File: config.mk
export PLATFORM = asap7
export DESIGN_NAME = mult_err_sweep_ctrl
export DESIGN_NICKNAME = d
export VERILOG_FILES = /design/src/rtl/mult_err_sweep_ctrl.sv
export SDC_FILE = /design/constraint.sdc
export NUM_CORES = 1
export LEC_CHECK = 0
export BUFFER_PORTS_ARGS = -buffer_cell BUFx4_ASAP7_75t_R
export CORE_UTILIZATION = 58
export CORNER = BC
export CTS_CLUSTER_DIAMETER = 30
export DETAILED_ROUTE_END_ITERATION = 8
export GPL_ROUTABILITY_DRIVEN = 0
export HOLD_SLACK_MARGIN = 12.0
export PLACE_DENSITY_LB_ADDON = 0.1
export SLEW_MARGIN = 0
export SYNTH_ARGS = -nofsm -noshare
export SYNTH_HDL_FRONTEND = slang
export SYNTH_SLANG_ARGS = --single-unit
File: constraint.sdc
# times in ps, capacitances in fF
create_clock -name clk -period 1111 [get_ports clk]
set_input_delay 55.55 -clock clk [delete_from_list [all_inputs] [get_ports clk]]
set_output_delay 55.55 -clock clk [all_outputs]
set_load 10 [all_outputs]
File: src/rtl/mult_err_sweep_ctrl.sv
// Self-characterisation engine for an external approximate NxN multiplier.
// Sweeps every operand pair, collects the returned products and accumulates error statistics.
module mult_err_sweep_ctrl #(
  parameter int N       = 4,
  parameter int TIMEOUT = 255
) (
  input  logic             clk,
  input  logic             rst,
  input  logic             start,
  output logic             busy,
  output logic             done,
  output logic             timeout_err,
  output logic [N-1:0]     op_a,
  output logic [N-1:0]     op_b,
  output logic             op_valid,
  input  logic [2*N-1:0]   prod_in,
  input  logic             prod_valid,
  output logic [2*N:0]     total_count,
  output logic [2*N:0]     nonzero_count,
  output logic [2*N:0]     err_count,
  output logic [4*N-1:0]   sum_ed,
  output logic [6*N-1:0]   sum_sq_ed,
  output logic [2*N-1:0]   max_ed
);

  typedef enum logic [2:0] {S_IDLE, S_ISSUE, S_WAIT, S_ACCUM, S_DONE} state_t;

  localparam logic [N-1:0] IDX_MAX  = '1;
  localparam logic [15:0]  TMO_LOAD = 16'(TIMEOUT);
  localparam logic [2*N:0] CNT_ONE  = (2*N+1)'(1);

  state_t         state, state_nxt;
  logic [N-1:0]   a_idx, b_idx, a_nxt, b_nxt;
  logic [15:0]    tmo_cnt;
  logic [2*N-1:0] prod_q, exact, ed;
  logic [4*N-1:0] ed_sq;
  logic           last_pair;

  // Exact reference and error distance for the pair currently held in the indices.
  always_comb begin
    exact     = {{N{1'b0}}, a_idx} * {{N{1'b0}}, b_idx};
    ed        = (prod_q >= exact) ? (prod_q - exact) : (exact - prod_q);
    ed_sq     = {{2*N{1'b0}}, ed} * {{2*N{1'b0}}, ed};
    last_pair = (a_idx == IDX_MAX) && (b_idx == IDX_MAX);
    a_nxt     = (b_idx == IDX_MAX) ? a_idx + 1'b1 : a_idx;
    b_nxt     = (b_idx == IDX_MAX) ? '0 : b_idx + 1'b1;
  end

  // NOTE: every variable written here gets a default first, so no latch can be inferred.
  always_comb begin
    state_nxt = state;
    unique case (state)
      S_IDLE, S_DONE: if (start) state_nxt = S_ISSUE;
      S_ISSUE:        state_nxt = S_WAIT;
      S_WAIT: begin
        if (prod_valid)         state_nxt = S_ACCUM;
        else if (tmo_cnt <= 16'd1) state_nxt = S_DONE;
      end
      S_ACCUM:        state_nxt = last_pair ? S_DONE : S_ISSUE;
      default:        state_nxt = S_IDLE;
    endcase
  end

  assign busy     = (state == S_ISSUE) || (state == S_WAIT) || (state == S_ACCUM);
  assign done     = (state == S_DONE);
  assign op_valid = (state == S_ISSUE);

  // NOTE: sequential state uses non-blocking assignments so every register samples pre-edge values.
  always_ff @(posedge clk or posedge rst) begin
    if (rst) state <= S_IDLE;
    else     state <= state_nxt;
  end

  always_ff @(posedge clk or posedge rst) begin
    if (rst) begin
      a_idx         <= '0;
      b_idx         <= '0;
      op_a          <= '0;
      op_b          <= '0;
      tmo_cnt       <= '0;
      prod_q        <= '0;
      timeout_err   <= 1'b0;
      total_count   <= '0;
      nonzero_count <= '0;
      err_count     <= '0;
      sum_ed        <= '0;
      sum_sq_ed     <= '0;
      max_ed        <= '0;
    end else begin
      unique case (state)
        S_IDLE, S_DONE: begin
          if (start) begin
            a_idx         <= '0;
            b_idx         <= '0;
            op_a          <= '0;
            op_b          <= '0;
            timeout_err   <= 1'b0;
            total_count   <= '0;
            nonzero_count <= '0;
            err_count     <= '0;
            sum_ed        <= '0;
            sum_sq_ed     <= '0;
            max_ed        <= '0;
          end
        end
        S_ISSUE: tmo_cnt <= TMO_LOAD;
        S_WAIT: begin
          if (prod_valid) begin
            prod_q <= prod_in;
          end else begin
            tmo_cnt <= tmo_cnt - 16'd1;
            if (tmo_cnt <= 16'd1) timeout_err <= 1'b1;
          end
        end
        S_ACCUM: begin
          total_count   <= total_count + CNT_ONE;
          nonzero_count <= nonzero_count + ((exact != '0) ? CNT_ONE : '0);
          err_count     <= err_count + ((ed != '0) ? CNT_ONE : '0);
          sum_ed        <= sum_ed + {{2*N{1'b0}}, ed};
          sum_sq_ed     <= sum_sq_ed + {{2*N{1'b0}}, ed_sq};
          if (ed > max_ed) max_ed <= ed;
          a_idx <= a_nxt;
          b_idx <= b_nxt;
          // Operands only move when another pair will be issued, so they hold through DONE.
          if (!last_pair) begin
            op_a <= a_nxt;
            op_b <= b_nxt;
          end
        end
        default: ;
      endcase
    end
  end

endmodule

File: asap7_excerpts/config.mk
# From asap7/config.mk (excerpt)
# The design's config.mk overrides what is set with ?=.
export DONT_USE_CELLS          = *x1p*_ASAP7* *xp*_ASAP7*
export DONT_USE_CELLS          += SDF* ICG*
export PLACE_DENSITY ?= 0.60
export MIN_ROUTING_LAYER       ?= M2
export MIN_CLK_ROUTING_LAYER   ?= M4
export MAX_ROUTING_LAYER       ?= M7
File: asap7_excerpts/tech.lef
# From asap7/lef/asap7_tech_1x_201209.lef (excerpt)
LAYER M1
  TYPE ROUTING ;
  DIRECTION VERTICAL ;
  PITCH 0.036 ;
  WIDTH 0.018 ;
END M1
LAYER M2
  TYPE ROUTING ;
  DIRECTION HORIZONTAL ;
  WIDTH 0.018 ;
  PITCH 0.045 0.036 ;
END M2
LAYER M3
  TYPE ROUTING ;
  DIRECTION VERTICAL ;
  PITCH 0.036 ;
  WIDTH 0.018 ;
END M3
LAYER M4
  TYPE ROUTING ;
  DIRECTION HORIZONTAL ;
  PITCH 0.048 ;
  WIDTH 0.024 ;
END M4
LAYER M5
  TYPE ROUTING ;
  DIRECTION VERTICAL ;
  PITCH 0.048 ;
  WIDTH 0.024 ;
END M5
LAYER M6
  TYPE ROUTING ;
  DIRECTION HORIZONTAL ;
  PITCH 0.064 ;
  WIDTH 0.032 ;
END M6
LAYER M7
  TYPE ROUTING ;
  DIRECTION VERTICAL ;
  PITCH 0.064 ;
  WIDTH 0.032 ;
  TYPE ROUTING ;
  DIRECTION VERTICAL ;
END M7
# From asap7/lef/asap7sc7p5t_28_R_1x_220121a.lef (excerpt)
SITE asap7sc7p5t
  CLASS CORE ;
  SIZE 0.054 BY 0.270 ;
END asap7sc7p5t
File: asap7_excerpts/setRC.tcl
# From asap7/setRC.tcl (excerpt)
# Resistance in kohm and capacitance in fF, per um of wire. Final timing uses extracted values instead.
set_layer_rc -layer M2 -resistance 4.62311E-02 -capacitance 1.84542E-01
set_layer_rc -layer M3 -resistance 3.63251E-02 -capacitance 1.53955E-01
set_layer_rc -layer M4 -resistance 2.03083E-02 -capacitance 1.89434E-01
set_layer_rc -layer M5 -resistance 1.93005E-02 -capacitance 1.71593E-01
set_layer_rc -layer M6 -resistance 1.18619E-02 -capacitance 1.76146E-01
set_layer_rc -layer M7 -resistance 1.25311E-02 -capacitance 1.47030E-01
set_wire_rc -signal -resistance 3.23151E-02 -capacitance 1.73323E-01
set_wire_rc -clock -resistance 5.13971E-02 -capacitance 1.44549E-01
File: asap7_excerpts/cells.lib
/* An excerpt, not the whole library; the values are those that the flow read. It holds, for a
   selection of cell families, the type with the most instances after synthesis (run 1). Some cells
   of the worst setup path after layout (run 1) are included. Some of that path's arcs have their
   delay table, in full. Units and nominal conditions, the same in each file, are given once. Other
   cells, attributes and tables are omitted. */
/* asap7/lib/NLDM/asap7sc7p5t_AO_RVT_FF_nldm_211120.lib.gz */
library (asap7sc7p5t_AO_RVT_FF_nldm_211120) {
  delay_model : table_lookup;
  capacitive_load_unit (1,ff);
  leakage_power_unit : "1pW";
  time_unit : "1ps";
  voltage_unit : "1V";
  input_threshold_pct_fall : 50;
  input_threshold_pct_rise : 50;
  nom_temperature : 0;
  nom_voltage : 0.77;
  output_threshold_pct_fall : 50;
  output_threshold_pct_rise : 50;
  slew_lower_threshold_pct_fall : 10;
  slew_lower_threshold_pct_rise : 10;
  slew_upper_threshold_pct_fall : 90;
  slew_upper_threshold_pct_rise : 90;
  operating_conditions (PVT_0P77V_0C) {
    process : 1;
    temperature : 0;
    voltage : 0.77;
  }
  cell (AO21x1_ASAP7_75t_R) {
    area : 0.08748;
    leakage_power () {
      value : 82.0151;
    }
    pin (Y) {
      direction : output;
      function : "(A1 * A2) + (B)";
      max_capacitance : 46.08;
    }
    pin (A1) {
      direction : input;
      capacitance : 0.620008;
    }
    pin (A2) {
      direction : input;
      capacitance : 0.634173;
    }
    pin (B) {
      direction : input;
      capacitance : 0.634463;
    }
  }
}
/* asap7/lib/NLDM/asap7sc7p5t_INVBUF_RVT_FF_nldm_220122.lib.gz */
library (asap7sc7p5t_INVBUF_RVT_FF_nldm_211120) {
  lu_table_template (delay_template_7x7_x1) {
    variable_1 : input_net_transition;
    variable_2 : total_output_net_capacitance;
  }
  cell (INVx1_ASAP7_75t_R) {
    area : 0.04374;
    leakage_power () {
      value : 32.6162;
    }
    pin (Y) {
      direction : output;
      function : "!A";
      max_capacitance : 46.08;
      timing () {
        related_pin : "A";
        timing_sense : negative_unate;
        timing_type : combinational;
        cell_fall (delay_template_7x7_x1) {
          index_1 ("5, 10, 20, 40, 80, 160, 320");
          index_2 ("0.72, 1.44, 2.88, 5.76, 11.52, 23.04, 46.08");
          values ( \
            "4.69356, 6.37879, 9.72935, 16.3992, 29.7051, 56.2699, 109.458", \
            "5.91043, 7.93671, 11.3697, 17.9746, 31.2557, 57.8164, 110.967", \
            "7.4414, 10.1602, 14.3589, 21.2492, 34.4354, 61.0358, 114.182", \
            "9.35102, 13.0167, 18.6943, 27.2499, 40.9069, 67.4718, 120.526", \
            "11.6061, 16.525, 24.021, 35.6269, 53.035, 80.1167, 133.667", \
            "14.0438, 20.6049, 30.6629, 45.8437, 69.4384, 104.651, 159.314", \
            "15.9662, 24.7547, 38.2493, 58.9832, 90.5531, 137.12, 207.424" \
          );
        }
      }
    }
    pin (A) {
      direction : input;
      capacitance : 0.683716;
    }
  }
}
/* asap7/lib/NLDM/asap7sc7p5t_SIMPLE_RVT_FF_nldm_211120.lib.gz */
library (asap7sc7p5t_SIMPLE_RVT_FF_nldm_250407) {
  lu_table_template (delay_template_7x7) {
    variable_1 : input_net_transition;
    variable_2 : total_output_net_capacitance;
  }
  cell (FAx1_ASAP7_75t_R) {
    area : 0.20412;
    pin (CON) {
      direction : output;
      function : "(!A * !B) + (!A * !CI) + (!B * !CI)";
      max_capacitance : 46.08;
    }
    pin (SN) {
      direction : output;
      function : "(A * B * !CI) + (A * !B * CI) + (!A * B * CI) + (!A * !B * !CI)";
      max_capacitance : 46.08;
      timing () {
        related_pin : "B";
        timing_sense : non_unate;
        timing_type : combinational;
        cell_fall (delay_template_7x7) {
          index_1 ("5, 10, 20, 40, 80, 160, 320");
          index_2 ("0.72, 1.44, 2.88, 5.76, 11.52, 23.04, 46.08");
          values ( \
            "26.0642, 35.2077, 53.072, 88.2657, 158.28, 298.339, 577.99", \
            "27.3898, 36.5802, 54.5155, 89.7752, 159.843, 299.853, 579.414", \
            "30.2927, 39.5261, 57.5141, 92.8292, 163.034, 303.031, 582.783", \
            "35.8554, 45.5019, 63.7409, 99.1487, 169.394, 309.532, 589.118", \
            "43.9678, 55.1111, 75.2914, 111.829, 182.271, 322.397, 602.209", \
            "55.5913, 68.6726, 92.3052, 133.974, 207.855, 348.594, 628.31", \
            "72.643, 88.2233, 116.248, 165.319, 250.596, 399.648, 681" \
          );
        }
      }
    }
    pin (A) {
      direction : input;
      capacitance : 2.04328;
    }
    pin (B) {
      direction : input;
      capacitance : 2.24198;
    }
    pin (CI) {
      direction : input;
      capacitance : 1.65129;
    }
  }
}
/* asap7/lib/NLDM/asap7sc7p5t_SEQ_RVT_FF_nldm_220123.lib */
library (asap7sc7p5t_SEQ_RVT_FF_nldm_220123) {
  cell (DFFASRHQNx1_ASAP7_75t_R) {
    area : 0.37908;
    leakage_power () {
      value : 190.671;
    }
    pin (QN) {
      direction : output;
      function : "IQN";
      max_capacitance : 46.08;
    }
    pin (CLK) {
      direction : input;
      capacitance : 0.503152;
    }
    pin (D) {
      direction : input;
      capacitance : 0.623429;
    }
    pin (RESETN) {
      direction : input;
      capacitance : 0.802909;
    }
    pin (SETN) {
      direction : input;
      capacitance : 1.16446;
    }
    ff (IQN,IQNN) {
      clear : "!SETN";
      clocked_on : "CLK";
      next_state : "!D";
      preset : "!RESETN";
    }
  }
}
# Yosys cells after proc, flatten, opt, wreduce, memory -nomap -nowiden
# Index checks and enable logic that the tools add are counted.
# W data, S select, Z words.
# totals
register_bits	119
input_bits	12
out_inout_bits	87
# op_classes
addsub	10
multipliers	2
magnitude_cmp	3
eq_ne	12
muxes	34
reduce_logical	17
# op_table
op	n
$pmux W16 S2	2
$pmux W9 S2	3
$pmux W24 S2	1
$mux W16	2
$pmux W4 S2	4
$add A24 B16 Y24	1
$mux W24	1
$mux W8	3
$mux W4	5
$add A9 B1 Y9	2
$add A16 B8 Y16	1
$le A16 B1 Y1 const B	1
$mul A8 B8 Y16	1
$pmux W8 S2	1
$reduce_bool A8 Y1	2
$sub A16 B1 Y16 const B	1
$sub A8 B8 Y8	2
$mux W3	4
$pmux W3 S4	1
$add A9 B1 Y9 const B	1
$mux W9	1
$add A4 B1 Y4 const B	2
$eq A4 B4 Y1 const B	2
$ge A8 B8 Y1	1
other kinds (18)	33

# Logic depth before layout (Yosys ltp)
# Gate-level depths: netlist (run 1).
# depth
word_depth	7
depth_mapped	37

# Least setup slack after synthesis (run 1)
# No wires, ideal clock.
# synth_timing
path_kind	reg2reg
from	reg b_idx[3]
to	reg sum_sq_ed[20]
setup_time_ps	14.8
t_arrival_ps	989.5
required_time_ps	1096.2
setup_slack_ps	106.7
stages_incl_launch_ff	36
path_buffers	2
synth_period_minus_slack_ps	1004.3
path_cell_list	DFFASRHQNx1 > BUFx2 > NOR2x1 > FAx1 > INVx1 > FAx1 > FAx1 > INVx1 > OA211x2 > OR4x1 > OR4x1 > AND4x2 > NAND3x2 > AO21x2 > NAND2x1 > AOI21x1 > AO31x2 > XNOR2x2 > BUFx2 > AND2x2 > XNOR2x2 > XNOR2x2 > FAx1 > XNOR2x2 > FAx1 > INVx1 > OR2x2 > OA31x2 > OA31x2 > AO221x1 > MAJx2 > OA31x2 > OR5x1 > AOI21x1 > AO21x1 > AND3x2
# synth_via
elab_chain_cells	6
word_cells_on_any_way	8
classes_between	add/sub: 3; mul: 2; order compare: 1; mux: 2
# synth_rtl
item	line	rtl
start, declared	33	logic [N-1:0] a_idx, b_idx, a_nxt, b_nxt;
start signal, assigned	123	b_idx <= b_nxt;
$mul A4 B4 Y8 (*)	41	exact = {{N{1'b0}}, a_idx} * {{N{1'b0}}, b_idx};
$sub A8 B8 Y8 or $ge A8 B8 Y1 (tied branches)	42	ed = (prod_q >= exact) ? (prod_q - exact) : (exact - prod_q);
$mux W8 (*)	42	
$mul A8 B8 Y16 (*)	43	ed_sq = {{2*N{1'b0}}, ed} * {{2*N{1'b0}}, ed};
$add A24 B16 Y24 (*)	120	sum_sq_ed <= sum_sq_ed + {{2*N{1'b0}}, ed_sq};
$pmux W24 S2 (*)	90	unique case (state)
end signal, assigned	120	
end, declared	22	output logic [6*N-1:0] sum_sq_ed,
# Mark *: on every way between the ends. The rest lies on a longest branch, timed or not.
# A chain may end at the register's enable or synchronous reset.

# Worst setup path after layout (run 1)
# layout_timing
from	reg a_idx[1]
to	reg sum_sq_ed[20]
# layout_via
elab_chain_cells	6
word_cells_on_any_way	8
classes_between	add/sub: 3; mul: 2; order compare: 1; mux: 2
# layout_rtl
item	line	rtl
start, declared	33	
start signal, assigned	122	a_idx <= a_nxt;
$mul A4 B4 Y8 (*)	41	
$sub A8 B8 Y8 or $ge A8 B8 Y1 (tied branches)	42	
$mux W8 (*)	42	
$mul A8 B8 Y16 (*)	43	
$add A24 B16 Y24 (*)	120	
$pmux W24 S2 (*)	90	
# Marked as above.

# Use of the excerpt's cells after synthesis (run 1)
# synth_cell_usage
cell_type	n	area_um2
INVx1	180	7.873
DFFASRHQNx1	119	45.111
AO21x1	87	7.611
FAx1	33	6.736
other types (46)	753	83.806
all cells	1172	151.136

# Worst setup path after layout (run 1), arc by arc
# Loads are pin plus wire capacitance. Wire resistance can move a delay away from a plain table lookup.
# layout_launch
path_kind	reg2reg
launch_clk_at_ps	61.2
# layout_path_arcs
cell_type	arc	edges	wire_delay_in_ps	input_transition_ps	output_load_fF	cell_delay_ps	t_out_ps
DFFASRHQNx1	CLK->QN	rise->rise	0.0	11.3	9.00	66.7	127.9
NOR2x1	B->Y	rise->fall	1.1	64.8	4.47	29.0	157.9
FAx1	A->CON	fall->rise	0.4	38.2	3.37	36.0	194.4
FAx1	CON->SN	rise->fall	0.0	55.2	0.77	15.4	209.8
INVx1	A->Y	fall->rise	0.0	25.3	2.31	15.5	225.3
FAx1	B->SN	rise->fall	0.1	20.0	5.30	86.0	311.5
FAx1	A->CON	fall->rise	0.5	107.0	1.99	39.2	351.2
INVx1	A->Y	rise->fall	0.1	51.9	3.22	21.2	372.4
OA211x2	C->Y	fall->fall	0.3	27.8	0.80	33.4	406.1
OR4x1	A->Y	fall->fall	0.1	9.6	4.60	34.7	440.9
OR4x1	D->Y	fall->fall	0.5	30.7	2.44	35.1	476.6
AND4x2	A->Y	fall->fall	0.2	19.8	4.41	20.4	497.2
[12 not listed]	-	-	-	-	-	-	-
FAx1	CON->SN	fall->rise	0.0	55.5	2.44	29.1	847.7
INVx1	A->Y	rise->fall	0.2	55.5	3.63	23.2	871.1
OR2x2	B->Y	fall->fall	0.2	30.7	0.59	21.7	893.0
OA31x2	B1->Y	fall->fall	0.0	6.5	1.33	19.2	912.3
OA31x2	A3->Y	fall->fall	0.1	9.3	1.70	18.1	930.5
AO221x1	B1->Y	fall->fall	0.1	10.4	2.51	25.9	956.4
MAJx2	C->Y	fall->fall	0.3	18.8	2.61	24.8	981.6
OA31x2	A2->Y	fall->fall	0.4	13.7	5.05	23.9	1005.9
OR5x1	B->Y	fall->fall	1.1	20.4	2.36	37.1	1044.1
AOI21x1	A1->Y	fall->rise	0.1	20.6	5.08	21.8	1065.9
AO21x1	A2->Y	rise->rise	0.5	52.2	0.75	19.8	1086.3
AND3x2	C->Y	rise->rise	0.1	8.8	0.68	19.8	1106.2
# layout_capture
t_arrival_ps	1106.2
required_time_ps	1157.4
setup_slack_ps	51.2

==> impl_metrics.xml, run 1 <==
<?xml version="1.0" encoding="UTF-8"?>
<metrics>
  <group name="job">
    <metric name="maxCapViolations" unit="">0</metric>
  </group>
  <group name="logic_synthesis">
    <metric name="synth_cell_types" unit="">50</metric>
    <metric name="seq_area_frac_synth" unit="">0.2985</metric>
    <metric name="synth_top_flop_cell" unit="">DFFASRHQNx1_ASAP7_75t_R</metric>
    <metric name="synth_largest_type_area_fraction" unit="">0.2985</metric>
    <metric name="asyncSetResetFlopFracSynth" unit="">1.000</metric>
    <metric name="synth.avg_cell_area" unit="sq um">0.1290</metric>
    <metric name="synth_simple_gate_area_frac" unit="">0.2377</metric>
    <metric name="synth-seq-cells" unit="">119</metric>
    <metric name="synth.area.top_cells" unit="">DFFASRHQNx1_ASAP7_75t_R, XNOR2x2_ASAP7_75t_R, INVx1_ASAP7_75t_R</metric>
    <metric name="adder_cell_share_of_the_synthesized_area" unit="">0.08017</metric>
    <metric name="synth_compound_gate_area_share" unit="">0.2172</metric>
    <metric name="synthesis.area" unit="sq um">151.1</metric>
    <metric name="synth-xor-area-share" unit="">0.08711</metric>
    <metric name="combinational_family_with_the_most_area_after_synthesis" unit="">simple AND/OR/NAND/NOR gates</metric>
    <metric name="yosys_warnings" unit="">1</metric>
    <metric name="synth.largest_area_cell" unit="">DFFASRHQNx1_ASAP7_75t_R</metric>
    <metric name="postSynthCellCount" unit="">1172</metric>
  </group>
  <group name="global_route">
    <metric name="globalRouteOverflowTotal" unit="">0</metric>
    <metric name="groute.layer.m3.usage" unit="">0.2290</metric>
    <metric name="grt_max_degree" unit="">74</metric>
    <metric name="wire_length_of_the_first_global_routing_pass" unit="um">4847</metric>
    <metric name="global_route.usage.m2" unit="">0.2702</metric>
    <metric name="grt-busiest-layer" unit="">M2</metric>
    <metric name="gr-usage-m4" unit="">0.02544</metric>
    <metric name="grt.total_usage" unit="">0.1119</metric>
    <metric name="grt_pass1_vias" unit="">10100</metric>
  </group>
  <group name="critical_path">
    <metric name="critical-path-max-stage-delay" unit="ps">86</metric>
    <metric name="crit_path_top_delay_cell" unit="">FAx1_ASAP7_75t_R</metric>
    <metric name="path_max_fanout" unit="">13</metric>
    <metric name="worst_path_most_repeated_cell" unit="">FAx1_ASAP7_75t_R</metric>
    <metric name="critPathArrivalTime" unit="ps">1106</metric>
    <metric name="end_kind" unit="">flip-flop</metric>
    <metric name="rr_endpoint" unit="">sum_sq_ed[20]</metric>
    <metric name="ff2ff_path_depth" unit="">33</metric>
    <metric name="timing.setup.critical_path_class" unit="">flip-flop to flip-flop</metric>
    <metric name="worstPathRequired" unit="ps">1157</metric>
    <metric name="timing.critical_path.from_type" unit="">flip-flop</metric>
    <metric name="timing.rr.start" unit="">a_idx[1]</metric>
    <metric name="timing.critical_path.from" unit="">a_idx[1]</metric>
    <metric name="reg2reg_setup_slack" unit="ps">51</metric>
  </group>
  <group name="route">
    <metric name="m4_wirelength" unit="um">266</metric>
    <metric name="dr_wl_m3" unit="um">1517</metric>
    <metric name="average_detailed_routed_wire_length_per_instance" unit="um">1.977</metric>
    <metric name="avgViaCountPerCell" unit="">7.349</metric>
    <metric name="drt_drc_violations_left" unit="">0</metric>
    <metric name="detail_route.first_pass.iterations" unit="">4</metric>
    <metric name="antenna_left" unit="">0</metric>
    <metric name="routed_wirelength" unit="um">2976</metric>
    <metric name="wl_m2" unit="um">1117</metric>
    <metric name="routed-via-count" unit="">11060</metric>
    <metric name="first_iter_violations" unit="">247</metric>
  </group>
  <group name="worst_hold_path">
    <metric name="hold_path_end" unit="">prod_q[2]</metric>
    <metric name="hold_path.startpoint" unit="">prod_in[2]</metric>
    <metric name="tightest_hold_check_type" unit="">primary input to flip-flop</metric>
    <metric name="worst_hold_path.num_cells" unit="">3</metric>
  </group>
  <group name="floorplanning">
    <metric name="fp.dieW" unit="um">18.14</metric>
    <metric name="die-area" unit="sq um">329.1</metric>
    <metric name="die_h" unit="um">18.14</metric>
    <metric name="io-pin-count" unit="">99</metric>
    <metric name="placeableCoreArea" unit="sq um">256.3</metric>
    <metric name="initial_core_util" unit="">0.5896</metric>
    <metric name="row_count" unit="">59</metric>
  </group>
  <group name="sta">
    <metric name="fin_crit" unit="ps">1060</metric>
    <metric name="slew_headroom" unit="">0.3930</metric>
    <metric name="fin_setup_tns" unit="ps">0</metric>
    <metric name="hold_viol" unit="">0</metric>
    <metric name="min_period_over_period" unit="">0.9539</metric>
    <metric name="setup_violations" unit="">0</metric>
    <metric name="rsz_0062_raised_after_global_routing" unit="">false</metric>
    <metric name="max_slew.worst_pin.slew" unit="ps">194.2</metric>
    <metric name="fin_worst_skew" unit="ps">5.622</metric>
    <metric name="achievable_frequency" unit="GHz">0.9436</metric>
    <metric name="slew_viol_final" unit="">0</metric>
  </group>
  <group name="cts">
    <metric name="cts.sinks" unit="">119</metric>
    <metric name="htree_levels" unit="">4</metric>
    <metric name="clk_transition_reported_paths" unit="ps">16</metric>
    <metric name="cts-buffers-inserted" unit="">17</metric>
    <metric name="cts_max_path_buffers" unit="">2</metric>
    <metric name="clk-insertion-delay-late" unit="ps">64</metric>
    <metric name="clockRootBuffer" unit="">BUFx4_ASAP7_75t_R</metric>
    <metric name="clock_tree_from_tritoncts" unit="">built</metric>
  </group>
  <group name="layout">
    <metric name="multi_input_combinational_cell_area" unit="sq um">94.03</metric>
    <metric name="final.fill_count" unit="">1436</metric>
    <metric name="post_route_cells_drive_above_1_share" unit="">0.3446</metric>
    <metric name="areaGrowthSynthToFinish" unit="%">13.93</metric>
    <metric name="antenna_cells" unit="">0</metric>
    <metric name="nets" unit="">1419</metric>
    <metric name="regArea" unit="sq um">45.11</metric>
  </group>
  <group name="place">
    <metric name="place_hpwl" unit="um">2230</metric>
    <metric name="io_buffers" unit="">98</metric>
  </group>
  <group name="status">
    <metric name="status" unit="">complete, no violations</metric>
  </group>
</metrics>
-- kinds of logic after synthesis --
| group | after synthesis |
|---|---|
| AOI/OAI and AO/OA | 279 |
| adders and majority gates | 74 |
| DFF | 119 |
| other | 1 |
| and+or+nand+nor | 386 |
| buffers and inverters | 231 |
| xor gates and xnor gates | 82 |
-- cell usage in the layout (no fill, tap or decap), drive strengths merged, types with 7 or more instances in the layout --
cell type / netlist / layout
OR4: 20 / 20
AND4: 19 / 19
AND2: 53 / 53
NOR3: 9 / 9
MAJ: 41 / 41
XOR2: 17 / 17
FA: 33 / 33
OA211: 19 / 19
DFFASRHQN: 119 / 119
AO211: 7 / 7
AND3: 68 / 68
AO221: 7 / 7
AOI21: 10 / 10
XNOR2: 65 / 65
AO32: 10 / 10
TIEHI: 1 / 119
OR3: 53 / 53
BUF: 49 / 134
AO22: 17 / 17
OR2: 46 / 46
OA21: 51 / 51
NOR2: 45 / 45
OAI21: 34 / 34
INV: 182 / 193
NAND2: 60 / 60
AO21: 90 / 90
OA31: 8 / 8
-- final cells by class --
class | count | area share
Clock buffer | 20 | 0.02142
Clock inverter | 12 | 0.007705
Inverter | 182 | 0.04666
Multi-Input combinational cell | 821 | 0.5461
Sequential cell | 119 | 0.2620
Tap cell | 118 | 0.01998
Tie cell | 119 | 0.03023
Timing Repair Buffer | 114 | 0.06596
-- worst max path at each step --
stage | to | slack [ps]
after floorplan | sum_sq_ed[20] | 107
after global placement | sum_sq_ed[20] | 20
after detailed placement | sum_sq_ed[20] | 9
after CTS | sum_sq_ed[20] | 2
after global routing | sum_sq_ed[20] | 18
final | sum_sq_ed[20] | 51
-- layer usage --
layer  up-vias  part of all wire
M1        4186                 -
M2        6213              0.38
M3         578              0.51
M4          83             0.089
M5           0             0.025
M6           0                 0
M7           -                 0
-- critical path: cells and delay by family, from the launching register on --
kind | cells | cell delay [ps]
xor gates and xnor gates | 4 | 122
adders and majority gates | 6 | 309
DFF | 1 | 67
and+or+nand+nor | 10 | 257
buffers and inverters | 3 | 60
AOI/OAI and AO/OA | 10 | 218
-- synthesized netlist by cell type, drive strengths merged (33+ instances only) --
| library cell | n |
|---|---|
| AND2 | 53 |
| NAND2 | 60 |
| OA21 | 51 |
| AO21 | 90 |
| DFFASRHQN | 119 |
| INV | 182 |
| NOR2 | 45 |
| OR3 | 53 |
| BUF | 49 |
| MAJ | 41 |
| XNOR2 | 65 |
| OAI21 | 34 |
| FA | 33 |
| AND3 | 68 |
| OR2 | 46 |
-- state kept, by name (all words and copies together), names as in the netlist --
signal	flops
a_idx	4
b_idx	4
err_count	9
max_ed	8
nonzero_count	9
op_a	4
op_b	4
prod_q	8
state	3
sum_ed	16
sum_sq_ed	24
timeout_err	1
tmo_cnt	16
total_count	9
-- repair_timing --
item                                    in CTS  in global routing
hold buffers                                 3                  0
endpoints found under the setup margin       0                  7
endpoints found under the hold margin        3                  0
gates resized for setup                      0                  0
setup buffers                                0                  4
-- through the flow --
step	std cells	instance area [sq um]	util	setup slack (ps)	hold WS, ps
after floorplan	1290	156.3	-	106.7	37.67
after global placement	1466	166.6	0.6499	20.45	38.54
after detailed placement	1466	166.6	0.6499	8.754	38.71
after CTS	1501	171.8	0.6703	1.612	18.36
after global routing	1505	172.2	0.6717	17.69	17.87
final	1505	172.2	0.6717	51.22	20.16
Power of run 1 is left out: the tool's default activity adds up to more than one toggle a clock period on the data nets, which glitch-free logic cannot reach.
==> run 2, diff against run 1 <==
- clock period: 1111 -> 1118 ps (I/O delays scaled with it)
==> run 2 against run 1 <==
  * Sequential cell count unchanged
  * Core utilization up 0.32 points
  * Non-clock buffer count down 3
  * Hold slack better by 1.1 ps
  * Wire length down 0.50%
  * Fmax down 0.46%
  * Design area up 0.48%
  * Final cell count down 0.20%
  * Critical path type unchanged
==> impl_metrics.xml, run 2 (synthesis results as in run 1) <==
<?xml version="1.0" encoding="UTF-8"?>
<metrics>
  <group name="global_route">
    <metric name="grt_max_degree" unit="">74</metric>
    <metric name="grt.total_usage" unit="">0.1110</metric>
    <metric name="grt_pass1_vias" unit="">9897</metric>
    <metric name="globalRouteOverflowTotal" unit="">0</metric>
    <metric name="wire_length_of_the_first_global_routing_pass" unit="um">4827</metric>
  </group>
  <group name="worst_hold_path">
    <metric name="hold_path.startpoint" unit="">prod_in[1]</metric>
    <metric name="tightest_hold_check_type" unit="">primary input to flip-flop</metric>
  </group>
  <group name="critical_path">
    <metric name="end_kind" unit="">flip-flop</metric>
    <metric name="path_max_fanout" unit="">13</metric>
    <metric name="worst_path_most_repeated_cell" unit="">FAx1_ASAP7_75t_R</metric>
    <metric name="timing.rr.start" unit="">a_idx[1]</metric>
    <metric name="critical-path-max-stage-delay" unit="ps">87</metric>
    <metric name="worstPathRequired" unit="ps">1165</metric>
    <metric name="timing.critical_path.from" unit="">a_idx[1]</metric>
    <metric name="timing.critical_path.from_type" unit="">flip-flop</metric>
    <metric name="timing.setup.critical_path_class" unit="">flip-flop to flip-flop</metric>
    <metric name="critPathArrivalTime" unit="ps">1111</metric>
    <metric name="crit_path_top_delay_cell" unit="">FAx1_ASAP7_75t_R</metric>
  </group>
  <group name="cts">
    <metric name="clock_tree_from_tritoncts" unit="">built</metric>
    <metric name="cts.sinks" unit="">119</metric>
    <metric name="cts-buffers-inserted" unit="">17</metric>
    <metric name="htree_levels" unit="">4</metric>
    <metric name="clk_transition_reported_paths" unit="ps">16</metric>
    <metric name="clk-insertion-delay-late" unit="ps">64</metric>
    <metric name="cts_max_path_buffers" unit="">2</metric>
    <metric name="clockRootBuffer" unit="">BUFx4_ASAP7_75t_R</metric>
  </group>
  <group name="layout">
    <metric name="nets" unit="">1416</metric>
    <metric name="antenna_cells" unit="">0</metric>
    <metric name="layout.cells.most_common_list" unit="">INVx1_ASAP7_75t_R, DFFASRHQNx1_ASAP7_75t_R, TIEHIx1_ASAP7_75t_R, BUFx4_ASAP7_75t_R, AO21x1_ASAP7_75t_R</metric>
    <metric name="max_flop_register" unit="">sum_sq_ed</metric>
    <metric name="reg_top3" unit="">sum_sq_ed (24), sum_ed (16), tmo_cnt (16)</metric>
    <metric name="final.fill_count" unit="">1411</metric>
    <metric name="largest_register_ffs" unit="">24</metric>
    <metric name="mostFrequentLayoutCell" unit="">INVx1_ASAP7_75t_R</metric>
    <metric name="areaGrowthSynthToFinish" unit="%">14.48</metric>
    <metric name="finish.instance_area" unit="sq um">173.0</metric>
    <metric name="post_route_cells_drive_above_1_share" unit="">0.3432</metric>
  </group>
  <group name="sta">
    <metric name="setup_violations" unit="">0</metric>
    <metric name="rsz_0062_raised_after_global_routing" unit="">false</metric>
    <metric name="hold_viol" unit="">0</metric>
    <metric name="achievable_frequency" unit="GHz">0.9393</metric>
    <metric name="whs" unit="ps">21.24</metric>
    <metric name="slew_viol_final" unit="">0</metric>
    <metric name="layout_setup_ws" unit="ps">53.34</metric>
    <metric name="fin_worst_skew" unit="ps">5.946</metric>
    <metric name="slew_headroom" unit="">0.4453</metric>
    <metric name="fin_crit" unit="ps">1065</metric>
    <metric name="fin_setup_tns" unit="ps">0</metric>
    <metric name="max_slew.worst_pin.slew" unit="ps">177.5</metric>
    <metric name="min_period_over_period" unit="">0.9523</metric>
  </group>
  <group name="floorplanning">
    <metric name="placeableCoreArea" unit="sq um">256.3</metric>
    <metric name="die-area" unit="sq um">329.1</metric>
    <metric name="io-pin-count" unit="">99</metric>
    <metric name="row_count" unit="">59</metric>
    <metric name="initial_core_util" unit="">0.5896</metric>
    <metric name="die_h" unit="um">18.14</metric>
    <metric name="fp.dieW" unit="um">18.14</metric>
  </group>
  <group name="place">
    <metric name="io_buffers" unit="">98</metric>
    <metric name="dpl_cell_area" unit="sq um">166.4</metric>
    <metric name="place_hpwl" unit="um">2225</metric>
    <metric name="dp_worst_setup_slack" unit="ps">10.15</metric>
  </group>
  <group name="route">
    <metric name="detail_route.first_pass.iterations" unit="">4</metric>
    <metric name="avgViaCountPerCell" unit="">7.410</metric>
    <metric name="wl_m2" unit="um">1123</metric>
    <metric name="first_iter_violations" unit="">273</metric>
    <metric name="drt_drc_violations_left" unit="">0</metric>
    <metric name="m4_wirelength" unit="um">278</metric>
    <metric name="dr_wl_m3" unit="um">1484</metric>
    <metric name="routed-via-count" unit="">11130</metric>
    <metric name="routed_wirelength" unit="um">2961</metric>
    <metric name="average_detailed_routed_wire_length_per_instance" unit="um">1.971</metric>
    <metric name="antenna_left" unit="">0</metric>
  </group>
  <group name="status">
    <metric name="status" unit="">complete, no violations</metric>
  </group>
  <group name="job">
    <metric name="maxCapViolations" unit="">0</metric>
  </group>
</metrics>
[run 2: area by class of cell]
class / count / area [sq um] / area share
clock buffer: 20 / 4.010 / 0.02317
clock inverter: 12 / 2.100 / 0.01213
inverter: 182 / 8.034 / 0.04643
multi-input combinational: 821 / 94.03 / 0.5434
sequential: 119 / 45.11 / 0.2607
tap: 118 / 3.441 / 0.01989
tie: 119 / 5.205 / 0.03008
timing repair buffer: 111 / 11.10 / 0.06413
[run 2: timing repair]
item / 4_1_cts / 5_1_grt
setup buffers: 0 / 3
endpoints found under the setup margin: 0 / 6
endpoints found under the hold margin: 3 / 0
hold buffers: 3 / 0
gates resized for setup: 0 / 0
[run 2: worst paths after layout]
check	endpoint	slack, ps	cells past startpoint
setup / recovery	sum_sq_ed[20]	53	33
hold / removal	prod_q[1]	21	3
setup reg to reg	sum_sq_ed[20]	53	33
hold reg to reg	sum_ed[3]	39	1
max in group asynchronous	sum_sq_ed[10]	963	3
min in group asynchronous	tmo_cnt[7]	30	2
[run 2: per-layer routing]
layer,share of wire,track usage,up-vias
M6,0,0,0
M7,0,0,-
M3,0.50,0.2256,682
M4,0.094,0.02472,80
M2,0.38,0.2706,6189
M1,-,-,4179
M5,0.025,0.02208,0
[run 2: critical path: cells and delay by family (launching register included)]
family / cells / cell delay [ps]
AOI/OAI and AO/OA: 10 / 217
xor gates and xnor gates: 4 / 119
adders and majority gates: 6 / 312
buffers and inverters: 3 / 60
DFF: 1 / 66
and+or+nand+nor: 10 / 258
[run 2: metrics by stage]
step	instances	util
3_3_place_gp	1464	0.6492
5_1_grt	1502	0.6750
4_1_cts	1499	0.6739
6_report	1502	0.6750
3_5_place_dp	1464	0.6492
2_1_floorplan	1290	-
Power of run 2 is left out for the same reason.
